==> src/rtl/instr_register_pkg.sv <==
// Shared types for the instruction register and its execution unit:
// opcodes, operand/address/result types, execution FSM states and
// the divider step count.
package instr_register_pkg;

    typedef logic signed [31:0] operand_t;
    typedef logic        [4:0]  address_t;
    typedef logic signed [63:0] result_t;

    typedef enum logic [2:0] {
        ZERO  = 3'd0,
        PASSA = 3'd1,
        PASSB = 3'd2,
        ADD   = 3'd3,
        SUB   = 3'd4,
        MULT  = 3'd5,
        DIV   = 3'd6,
        MOD   = 3'd7
    } opcode_t;

    typedef enum logic [1:0] {
        IDLE   = 2'd0,
        DIVIDE = 2'd1,
        DONE   = 2'd2
    } exec_state_t;

    localparam int DIV_STEPS = 32;

    // True for the opcodes that go through the iterative divider
    function automatic logic is_div_op(opcode_t op);
        return (op == DIV) || (op == MOD);
    endfunction

endpackage

==> src/rtl/instr_divider.sv <==
// Restoring unsigned divider, one quotient bit per clock.
// The first step is taken on the start edge, so done rises after
// DIV_STEPS edges counting the start edge; quotient/remainder are valid
// while done is high. Operands are magnitudes; signs are handled by the
// caller.
module instr_divider
    import instr_register_pkg::*;
#(
    parameter int W = 32
) (
    input  logic         clk,
    input  logic         reset,
    input  logic         start,
    input  logic [W-1:0] dividend,
    input  logic [W-1:0] divisor,
    output logic         done,
    output logic [W-1:0] quotient,
    output logic [W-1:0] remainder
);

    localparam int CNT_W = $clog2(DIV_STEPS + 1);

    logic [W-1:0]     quo_q;
    logic [W-1:0]     rem_q;
    logic [W-1:0]     dvs_q;
    logic [CNT_W-1:0] count_q;
    logic             busy_q;

    // One restoring step: shift the next dividend bit into the partial
    // remainder and subtract the divisor if it fits. Since rem < dvs the
    // shifted value is below 2*dvs, so W+1 bits cover the difference.
    function automatic logic [2*W-1:0] div_step(logic [W-1:0] rem,
                                                logic [W-1:0] quo,
                                                logic [W-1:0] dvs);
        logic [W:0] shifted;
        logic [W:0] diff;
        shifted = {rem, quo[W-1]};
        diff    = shifted - {1'b0, dvs};
        if (!diff[W])
            return {diff[W-1:0], quo[W-2:0], 1'b1};
        else
            return {shifted[W-1:0], quo[W-2:0], 1'b0};
    endfunction

    // Step counter and partial quotient/remainder registers
    always_ff @(posedge clk) begin
        if (reset) begin
            quo_q   <= '0;
            rem_q   <= '0;
            dvs_q   <= '0;
            count_q <= '0;
            busy_q  <= 1'b0;
        end else if (start) begin
            {rem_q, quo_q} <= div_step('0, dividend, divisor);
            dvs_q          <= divisor;
            count_q        <= CNT_W'(1);
            busy_q         <= 1'b1;
        end else if (busy_q) begin
            if (count_q == CNT_W'(DIV_STEPS)) begin
                busy_q  <= 1'b0;
                count_q <= '0;
            end else begin
                {rem_q, quo_q} <= div_step(rem_q, quo_q, dvs_q);
                count_q        <= count_q + 1'b1;
            end
        end
    end

    assign done      = busy_q && (count_q == CNT_W'(DIV_STEPS));
    assign quotient  = quo_q;
    assign remainder = rem_q;

endmodule

==> src/rtl/instr_exec_unit.sv <==
// Execution unit behind the instruction register. Accepts one decoded
// instruction per handshake, executes simple ops in one cycle and
// DIV/MOD through the iterative divider, and holds a tagged result
// until the consumer takes it.
// Optional build macro INSTR_EXEC_STATS_EN adds saturating instruction
// and divide-by-zero counters as extra output ports.
module instr_exec_unit
    import instr_register_pkg::*;
#(
    parameter int OP_W  = 32,
    parameter int RES_W = 64,
    parameter int TAG_W = 5
) (
    input  logic                    clk,
    input  logic                    reset,
    input  logic                    instr_valid,
    output logic                    instr_ready,
    input  opcode_t                 opcode,
    input  logic signed [OP_W-1:0]  operand_a,
    input  logic signed [OP_W-1:0]  operand_b,
    input  logic [TAG_W-1:0]        instr_tag,
    output logic                    res_valid,
    input  logic                    res_ready,
    output logic signed [RES_W-1:0] result,
    output logic [TAG_W-1:0]        res_tag,
    output logic                    res_error
`ifdef INSTR_EXEC_STATS_EN
    ,
    output logic [15:0]             instr_count,
    output logic [15:0]             err_count
`endif
);

    exec_state_t       state_q;
    exec_state_t       state_d;
    logic              accept;
    logic              is_div;
    logic              div_by_zero;
    logic              div_start;
    logic              div_done;
    logic [OP_W-1:0]   div_quotient;
    logic [OP_W-1:0]   div_remainder;

    // Context of the division in flight, applied when the divider finishes
    logic [TAG_W-1:0]  pend_tag;
    logic              pend_mod;
    logic              pend_q_neg;
    logic              pend_r_neg;

    // Single-cycle ops, evaluated at result width so ADD/SUB/MULT never wrap
    function automatic logic signed [RES_W-1:0] simple_op(opcode_t op,
                                                          logic signed [OP_W-1:0] a,
                                                          logic signed [OP_W-1:0] b);
        logic signed [RES_W-1:0] ax;
        logic signed [RES_W-1:0] bx;
        ax = {{(RES_W-OP_W){a[OP_W-1]}}, a};
        bx = {{(RES_W-OP_W){b[OP_W-1]}}, b};
        case (op)
            PASSA:   return ax;
            PASSB:   return bx;
            ADD:     return ax + bx;
            SUB:     return ax - bx;
            MULT:    return ax * bx;
            default: return '0;
        endcase
    endfunction

    // Two's-complement magnitude; -2^(OP_W-1) maps to 2^(OP_W-1) unsigned
    function automatic logic [OP_W-1:0] magnitude(logic signed [OP_W-1:0] v);
        logic [OP_W-1:0] m;
        m = v;
        return v[OP_W-1] ? (~m + 1'b1) : m;
    endfunction

    // Restore signs: quotient negative when operand signs differ,
    // remainder takes the sign of the dividend
    function automatic logic signed [RES_W-1:0] div_fixup(logic is_mod,
                                                          logic q_neg,
                                                          logic r_neg,
                                                          logic [OP_W-1:0] q,
                                                          logic [OP_W-1:0] r);
        logic signed [RES_W-1:0] mag;
        logic                    neg;
        mag = is_mod ? {{(RES_W-OP_W){1'b0}}, r} : {{(RES_W-OP_W){1'b0}}, q};
        neg = is_mod ? r_neg : q_neg;
        return neg ? -mag : mag;
    endfunction

    assign is_div      = is_div_op(opcode);
    assign div_by_zero = (operand_b == '0);
    assign accept      = instr_valid && instr_ready;
    assign div_start   = accept && is_div && !div_by_zero;

    instr_divider #(
        .W (OP_W)
    ) u_divider (
        .clk       (clk),
        .reset     (reset),
        .start     (div_start),
        .dividend  (magnitude(operand_a)),
        .divisor   (magnitude(operand_b)),
        .done      (div_done),
        .quotient  (div_quotient),
        .remainder (div_remainder)
    );

    // FSM state register
    always_ff @(posedge clk) begin
        if (reset)
            state_q <= IDLE;
        else
            state_q <= state_d;
    end

    // FSM next state: an accept from IDLE or a consumed DONE picks the
    // op's path, so back-to-back instructions need no idle cycle
    always_comb begin
        state_d = state_q;
        case (state_q)
            IDLE: begin
                if (accept)
                    state_d = div_start ? DIVIDE : DONE;
            end
            DIVIDE: begin
                if (div_done)
                    state_d = DONE;
            end
            DONE: begin
                if (res_ready) begin
                    if (accept)
                        state_d = div_start ? DIVIDE : DONE;
                    else
                        state_d = IDLE;
                end
            end
            default: state_d = IDLE;
        endcase
    end

    // FSM outputs; res_ready feeds instr_ready combinationally
    always_comb begin
        instr_ready = (state_q == IDLE) || ((state_q == DONE) && res_ready);
        res_valid   = (state_q == DONE);
    end

    // Result register and pending-division context
    always_ff @(posedge clk) begin
        if (reset) begin
            result     <= '0;
            res_tag    <= '0;
            res_error  <= 1'b0;
            pend_tag   <= '0;
            pend_mod   <= 1'b0;
            pend_q_neg <= 1'b0;
            pend_r_neg <= 1'b0;
        end else if (accept) begin
            if (!is_div) begin
                result    <= simple_op(opcode, operand_a, operand_b);
                res_tag   <= instr_tag;
                res_error <= 1'b0;
            end else if (div_by_zero) begin
                result    <= '0;
                res_tag   <= instr_tag;
                res_error <= 1'b1;
            end else begin
                pend_tag   <= instr_tag;
                pend_mod   <= (opcode == MOD);
                pend_q_neg <= operand_a[OP_W-1] ^ operand_b[OP_W-1];
                pend_r_neg <= operand_a[OP_W-1];
            end
        end else if ((state_q == DIVIDE) && div_done) begin
            result    <= div_fixup(pend_mod, pend_q_neg, pend_r_neg,
                                   div_quotient, div_remainder);
            res_tag   <= pend_tag;
            res_error <= 1'b0;
        end
    end

`ifdef INSTR_EXEC_STATS_EN
    // Saturating increment so counters stick at full scale
    function automatic logic [15:0] sat_inc(logic [15:0] v);
        return (v == 16'hFFFF) ? v : v + 16'd1;
    endfunction

    // Accepted-instruction and divide-by-zero counters
    always_ff @(posedge clk) begin
        if (reset) begin
            instr_count <= '0;
            err_count   <= '0;
        end else begin
            if (accept)
                instr_count <= sat_inc(instr_count);
            if (accept && is_div && div_by_zero)
                err_count <= sat_inc(err_count);
        end
    end
`endif

endmodule

==> config.mk <==
export PLATFORM = ihp-sg13g2
export DESIGN_NAME = instr_exec_unit
export DESIGN_NICKNAME = d
export VERILOG_FILES = /design/src/rtl/instr_register_pkg.sv /design/src/rtl/instr_divider.sv /design/src/rtl/instr_exec_unit.sv
export SDC_FILE = /design/constraint.sdc
export NUM_CORES = 2
export LEC_CHECK = 0
export BUFFER_PORTS_ARGS = -buffer_cell sg13g2_buf_2
export CAP_MARGIN = 20
export CORE_ASPECT_RATIO = 0.6
export CORE_UTILIZATION = 35
export DETAILED_ROUTE_END_ITERATION = 8
export GPL_TIMING_DRIVEN = 0
export SLEW_MARGIN = 20
export SYNTH_ARGS = -nofsm -noshare
export SYNTH_HDL_FRONTEND = slang
export SYNTH_SLANG_ARGS = --single-unit
==> constraint.sdc <==
create_clock -name clk -period 9.2 [get_ports clk]
set_input_delay 1.84 -clock clk [delete_from_list [all_inputs] [get_ports clk]]
set_output_delay 1.84 -clock clk [all_outputs]
set_load 0.02 [all_outputs]
== After elaboration in Yosys (flattened, before gate mapping) ==
Index checks and enable logic that the tools add are counted.
Word-level totals
  memories: 0
  word-level logic and storage cells: 98
  register bits: 183
  bits in read-only memories: 0
  latch bits: 0
  bits in writable memories: 0
  input port bits: 76
Cells by class
  multiply operators: 1
  divide/modulo/power cells: 0
  mux-type cells: 38
  equality and inequality tests: 15
  add/subtract/negate cells: 8
  $lt $le $gt $ge: 0
  bitwise logic cells: 4
  shift operators: 0
  reduce and logical (&&, ||, !) cells: 18
Operator list (number)
  2-to-1 mux 64 bit: 7
  one-hot mux 64 bit (5 select lines): 1
  2-to-1 mux 32 bit: 9
  adder 32 x 1 -> 32 bit (second input constant): 2
  multiplier 32 x 32 -> 64 bit: 1
  negator 32 -> 64 bit: 1
  inverter 32 bit: 2
  adder 32 x 32 -> 33 bit: 1
  subtractor 1 x 32 -> 33 bit: 1
  subtractor 32 x 32 -> 33 bit: 1
  subtractor 33 x 32 -> 33 bit: 1
  logical NOT 32 bit: 1
  2-to-1 mux 5 bit: 4
  == test 3 bit (second input constant): 4
  2-to-1 mux 1 bit: 10
  2-to-1 mux 2 bit: 5
  adder 6 x 1 -> 6 bit (second input constant): 1
  == test 3 x 2 -> 1 bit (second input constant): 2
  == test 6 bit (second input constant): 1
  logical AND 1 bit: 6
  2-to-1 mux 6 bit: 1
  != test 2 bit (second input constant): 3
  one-hot mux 2 bit (3 select lines): 1
  AND reduction 3 bit: 2
  other kinds (13): 16

== Depth between registers and ports, before layout ==
  depth after elaboration: 10
  gate-level depth with buffers: 54
  depth with buffers taken out: 39

== By module ==
A second synthesis with hierarchy kept.
Second synthesis, totals
  cell total of the unflattened synthesis: 12166
  area, all modules: 132768.3 µm²
By module, submodules not included
  instr_exec_unit: cells each 11222, area an instance 119681.2 µm², sequential area each 3919.1 µm², instances 1
  instr_divider: cells each 944, area an instance 13087.1 µm², sequential area each 5045.8 µm², instances 1

== Least setup slack after synthesis ==
Ideal clock, no wire load.
  path kind: input-to-reg
  start: input operand_a[0]
  end: register result[62]
  library setup time: 122 ps
  arrival: 6937 ps
  cell stages on the path: 49
  slack: 2141 ps
  cells stage by stage: buf_2 buf_8 nand4_1 a21o_1 buf_2 xnor2_1 nor3_1 nor4_1 mux2_1 buf_2 a21o_1 and3_1 buf_1 nor3_1 o21ai_1 buf_1 o21ai_1 nand3b_1 [13 not listed] o21ai_1 buf_2 a21oi_2 o21ai_1 a22oi_1 o21ai_1 a21oi_2 o21ai_1 a21o_2 a21oi_1 o21ai_1 nand3_1 a21oi_2 mux2_1 nor2_2 and3_1 o21ai_1 a21oi_2
Between the ends
  word-level cells in the longest chain between the ends: 4
Ends and longest elaborated chain
  start: declaration: line instr_exec_unit.sv:19  | input logic signed [OP_W-1:0] operand_a,
  multiplier 32 x 32 -> 64 bit, or another cell as far along: line instr_exec_unit.sv:63  | MULT: return ax * bx;
  one-hot mux 64 bit (5 select lines) *: line instr_exec_unit.sv:58  | case (op)
  2-to-1 mux 64 bit *: line instr_exec_unit.sv:157  | if (!is_div) begin
  2-to-1 mux 64 bit *: line instr_exec_unit.sv:156  | end else if (accept) begin
  end signal: assignment: line instr_exec_unit.sv:158  | result <= simple_op(opcode, operand_a, operand_b);
  end signal: assignment: line instr_exec_unit.sv:172  | result <= div_fixup(pend_mod, pend_q_neg, pend_r_neg,
  end: declaration: line instr_exec_unit.sv:24  | output logic signed [RES_W-1:0] result,
Mark *: on every way between the ends. The rest lies on a longest branch, timed or not.
A chain may end at the register's enable or synchronous reset.

== Final worst setup path ==
  start: input operand_b[4]
  end: register result[62]
Between the ends
  word-level cells in the longest chain between the ends: 4
Ends and longest elaborated chain
  start: declaration: line instr_exec_unit.sv:20  | input logic signed [OP_W-1:0] operand_b,
  multiplier 32 x 32 -> 64 bit, or another cell as far along: line instr_exec_unit.sv:63
  one-hot mux 64 bit (5 select lines): line instr_exec_unit.sv:58
  2-to-1 mux 64 bit: line instr_exec_unit.sv:157
  2-to-1 mux 64 bit: line instr_exec_unit.sv:156
Parallel ways exist; a longest one is shown, timed or not.

==> results_tabular.tex <==
\begin{tabular}{lr}
\hline
Metric & Value \\
\hline
\multicolumn{2}{l}{\textbf{Outcome}} \\
\quad Status & finished clean \\
\multicolumn{2}{l}{\textbf{STA}} \\
\quad Min Tclk post-route & 9.07 ns \\
\quad Final Cycle Share & 98.5\% \\
\quad Number of pins with negative max-slew slack in the final report & 0 \\
\quad Hold\_ws & 0.297 ns \\
\quad Final hold violation count & 0 \\
\quad Setup violators final & 0 \\
\quad Final TNS setup & 0 ns \\
\quad Worst slew pin tran & 0.733 ns \\
\quad Worst rel slew slack & 70.8\% \\
\quad Max frequency & 110 MHz \\
\quad Number of max-fanout violations in the final report & 0 \\
\quad Worst Skew & 0.00919 ns \\
\multicolumn{2}{l}{\textbf{Floorplan}} \\
\quad I/O pins & 148 \\
\quad Die Width & 805 µm \\
\quad Initial core utilization & 35.4\% \\
\quad Core area & 0.352 mm² \\
\quad Number of well-tap cells placed & 0 \\
\quad Cell row count & 121 \\
\quad Area of the die & 0.400 mm² \\
\quad Chip Height & 497 µm \\
\multicolumn{2}{l}{\textbf{Placed design}} \\
\quad Placed instance count & 12300 \\
\quad DPL Wire Length & 393000 µm \\
\quad Number of port buffers & 89 \\
\quad Placer Congestion & 0.595 \\
\multicolumn{2}{l}{\textbf{Clock tree}} \\
\quad Maximum level of the CTS H-tree & 5 \\
\quad Clock latency on the worst-skew pair & 0.27 ns \\
\quad Clock root buffer & sg13g2\_buf\_16 \\
\quad Sink Count & 183 \\
\quad Hold buffers post-CTS & 0 \\
\quad Register clock-pin slew on the reported worst setup and hold paths & 0.02 ns \\
\quad Buffer depth of the longest clock path & 3 \\
\quad Clock tree from TritonCTS & done \\
\quad Cts bufs inserted & 41 \\
\multicolumn{2}{l}{\textbf{Detailed routing}} \\
\quad Antenna viol nets, final & 0 \\
\quad First-pass DRT Iterations & 6 \\
\quad Overall routed net length & 449000 µm \\
\quad Number of vias per cell & 6.40 \\
\quad Number of design rule violations left after detail routing & 0 \\
\quad Number of DRC markers after the initial detailed-route iteration & 6184 \\
\quad Post-DR wirelength/cell & 35.6 µm \\
\quad Number of vias in the routed layout & 80700 \\
\multicolumn{2}{l}{\textbf{GRT}} \\
\quad Via count of the first global-routing pass & 78000 \\
\quad Combined global-route utilization of all metal layers & 13.8\% \\
\quad GR Metal3 Demand/Resource & 28.5\% \\
\quad Global routing Metal4 resource utilization & 0.857\% \\
\quad Metal2 usage in global routing & 21.6\% \\
\quad Antenna violations before repair & 3 \\
\quad Most used routing layer in global routing & Metal3 \\
\quad First-pass GRT wire length & 618000 µm \\
\quad Total congestion overflow after global routing & 0 \\
\quad Pin count of the biggest net entering global routing & 9 \\
\multicolumn{2}{l}{\textbf{Cells and area}} \\
\quad Post-layout nets & 12700 \\
\quad Utilization of the core after routing & 38.9\% \\
\quad Fraction of layout cells with a size suffix above 1 & 8.75\% \\
\quad Layout-stage area growth over the synthesis result & 9.78\% \\
\quad Final Instance Count excl. Fillers & 12600 \\
\multicolumn{2}{l}{\textbf{Yosys}} \\
\quad Gate count after technology mapping & 11500 \\
\quad Main area contributors after synthesis & sg13g2\_xnor2\_1 21\%, sg13g2\_nand2\_1 11\%, sg13g2\_o21ai\_1 8.5\%, sg13g2\_dfrbpq\_1 7.2\%, sg13g2\_xor2\_1 6.8\% \\
\quad Synthesis-stage register bit count & 183 \\
\quad Proportion of synthesized area in mux cells & 1.60\% \\
\quad Synthesized area per cell & 10.9 µm² \\
\quad Xor and xnor fraction of the mapped netlist area & 27.7\% \\
\quad Count of unique library cells instantiated by Yosys & 39 \\
\quad YS warnings & 1 \\
\quad Leading area contributor after synthesis & sg13g2\_xnor2\_1 \\
\quad Primary FF master, synth & sg13g2\_dfrbpq\_1 \\
\quad Post-Syn Area & 0.125 mm² \\
\quad Top cell type's share of synthesized area & 20.8\% \\
\quad Most numerous cell types in the synthesized netlist & 1919 x sg13g2\_nand2\_1, 1787 x sg13g2\_xnor2\_1, 1162 x sg13g2\_o21ai\_1, 946 x sg13g2\_nor2\_1, 853 x sg13g2\_buf\_1 \\
\quad Combinational family with the most area after synthesis & simple AND/OR/NAND/NOR gates \\
\quad Area share of and/or/nand/nor cells after synthesis & 30.6\% \\
\quad Share of synthesized area occupied by flip-flops and latches & 7.19\% \\
\quad Cell with the most instances after synthesis & sg13g2\_nand2\_1 \\
\quad Synthesized-area fraction occupied by ao, oa, aoi and oai cells & 19.6\% \\
\multicolumn{2}{l}{\textbf{Setup path}} \\
\quad Crit path buf inv count & 16 \\
\quad Worst path max stage delay & 0.45 ns \\
\quad Crit path max-delay family & compound AO/OA/AOI/OAI gates \\
\quad Kind of critical path & in2reg \\
\quad Cell with the biggest individual delay on the critical path & sg13g2\_o21ai\_1 \\
\quad Arrival time worst endpoint & 9.21 ns \\
\quad Crit start category & input port \\
\quad Critical-path maximum fanout & 8 \\
\quad Worst setup EP type & register \\
\quad Data required time at the worst endpoint & 9.35 ns \\
\quad CP most frequent cell & sg13g2\_o21ai\_1 \\
\multicolumn{2}{l}{\textbf{Worst hold path}} \\
\quad Type of the tightest min-delay check & reg2reg \\
\multicolumn{2}{l}{\textbf{Job}} \\
\quad Max-cap violation count & 0 \\
\hline
\end{tabular}
==> cell usage in the layout (no fill, tap or decap), types with 7 or more instances in the layout <==
cell type        netlist  final
sg13g2_nand2_1      1919   1902
sg13g2_xnor2_1      1787   1787
sg13g2_buf_1         853   1375
sg13g2_o21ai_1      1162   1162
sg13g2_nor2_1        946    941
sg13g2_a21oi_1       706    691
sg13g2_xor2_1        588    588
sg13g2_buf_2         260    516
sg13g2_and2_1        297    296
sg13g2_or2_1         278    278
sg13g2_nand2b_1      256    255
sg13g2_inv_1         242    248
sg13g2_a22oi_1       243    243
sg13g2_a21o_1        235    235
sg13g2_buf_4         144    213
sg13g2_buf_8         147    203
sg13g2_nor3_1        201    190
sg13g2_nand3_1       186    186
sg13g2_nand4_1       185    185
sg13g2_dfrbpq_1      183    183
sg13g2_tiehi           1    183
sg13g2_nor2b_1       177    175
sg13g2_a221oi_1      113    113
sg13g2_mux2_1        110    109
sg13g2_buf_16         24     70
sg13g2_and3_1         46     46
sg13g2_or3_1          45     45
sg13g2_nand3b_1       41     41
sg13g2_a21oi_2        16     31
sg13g2_nand2_2        11     28
sg13g2_nor4_1         29     26
sg13g2_and4_1         20     20
sg13g2_nor3_2          4     15
sg13g2_or4_1          11     11
sg13g2_inv_2           6      8
sg13g2_nor2_2          2      7
==> layer usage <==
metal / share of wire [%] / vias to the layer above / routed length [µm]
Metal2: 33 / 36600 / 150000
Metal5: 6.6 / - / 29400
Metal1: - / 39300 / -
Metal3: 54 / 3859 / 243000
Metal4: 5.7 / 886 / 25600
==> repair_timing <==
item | CTS | global route
setup endpoints to repair | 34 | 33
setup buffers | 85 | 179
pin swaps | 82 | 192
gates resized for setup | 142 | 280
==> state kept, by name, indices dropped and copies added (netlist names), 2 cells and up <==
| register | cells |
|---|---|
| pend_tag | 5 |
| res_tag | 5 |
| result | 64 |
| state_q | 2 |
| u_divider.count_q | 6 |
| u_divider.dvs_q | 32 |
| u_divider.quotient | 32 |
| u_divider.remainder | 32 |
==> tightest hold or removal path, stage by stage (launching register included) <==
cell and delay, ns:
sg13g2_dfrbpq_1 0.17, sg13g2_nand2_1 0.03, sg13g2_a21oi_1 0.05
==> stage by stage <==
step           instance area (µm²)  setup WS, ns
2_1_floorplan               126000          2.14
3_3_place_gp                127000        -0.718
4_1_cts                     134000      0.000309
3_5_place_dp                131000         -2.02
6_report                    137000         0.134
5_1_grt                     137000        -0.146
==> cell families after synthesis <==
family | Yosys count
AND/OR/NAND/NOR | 4657
AO/OA/AOI/OAI | 2476
XOR/XNOR | 2375
buffers and inverters | 1676
flip-flops | 183
multiplexers | 110
other | 1
==> final timing paths <==
| check | startpoint | end | slack (ns) | depth (start not counted) |
|---|---|---|---|---|
| worst max register to register | u_divider.dvs_q[0] | u_divider.remainder[19] | 2.52 | 49 |
| worst max-delay path | operand_b[4] | result[62] | 0.13 | 55 |
| worst min-delay path | pend_tag[3] | pend_tag[3] | 0.30 | 2 |
| worst min register to register | pend_tag[3] | pend_tag[3] | 0.30 | 2 |
==> final cells by class <==
class / instances / area (µm²)
diodes: 1 / 5.44
plain buffers: 1425 / 15300
clock buffers: 41 / 1860
clock inverters: 9 / 49.0
fillers: 23500 / 215000
inverters: 248 / 1370
multi-input cells: 9618 / 99400
flip-flops and latches: 183 / 8960
tie cells: 183 / 1330
repair buffers: 911 / 8560
Power is left out: the tool's default activity adds up to more than one toggle a clock period on the data nets, which glitch-free logic cannot reach.
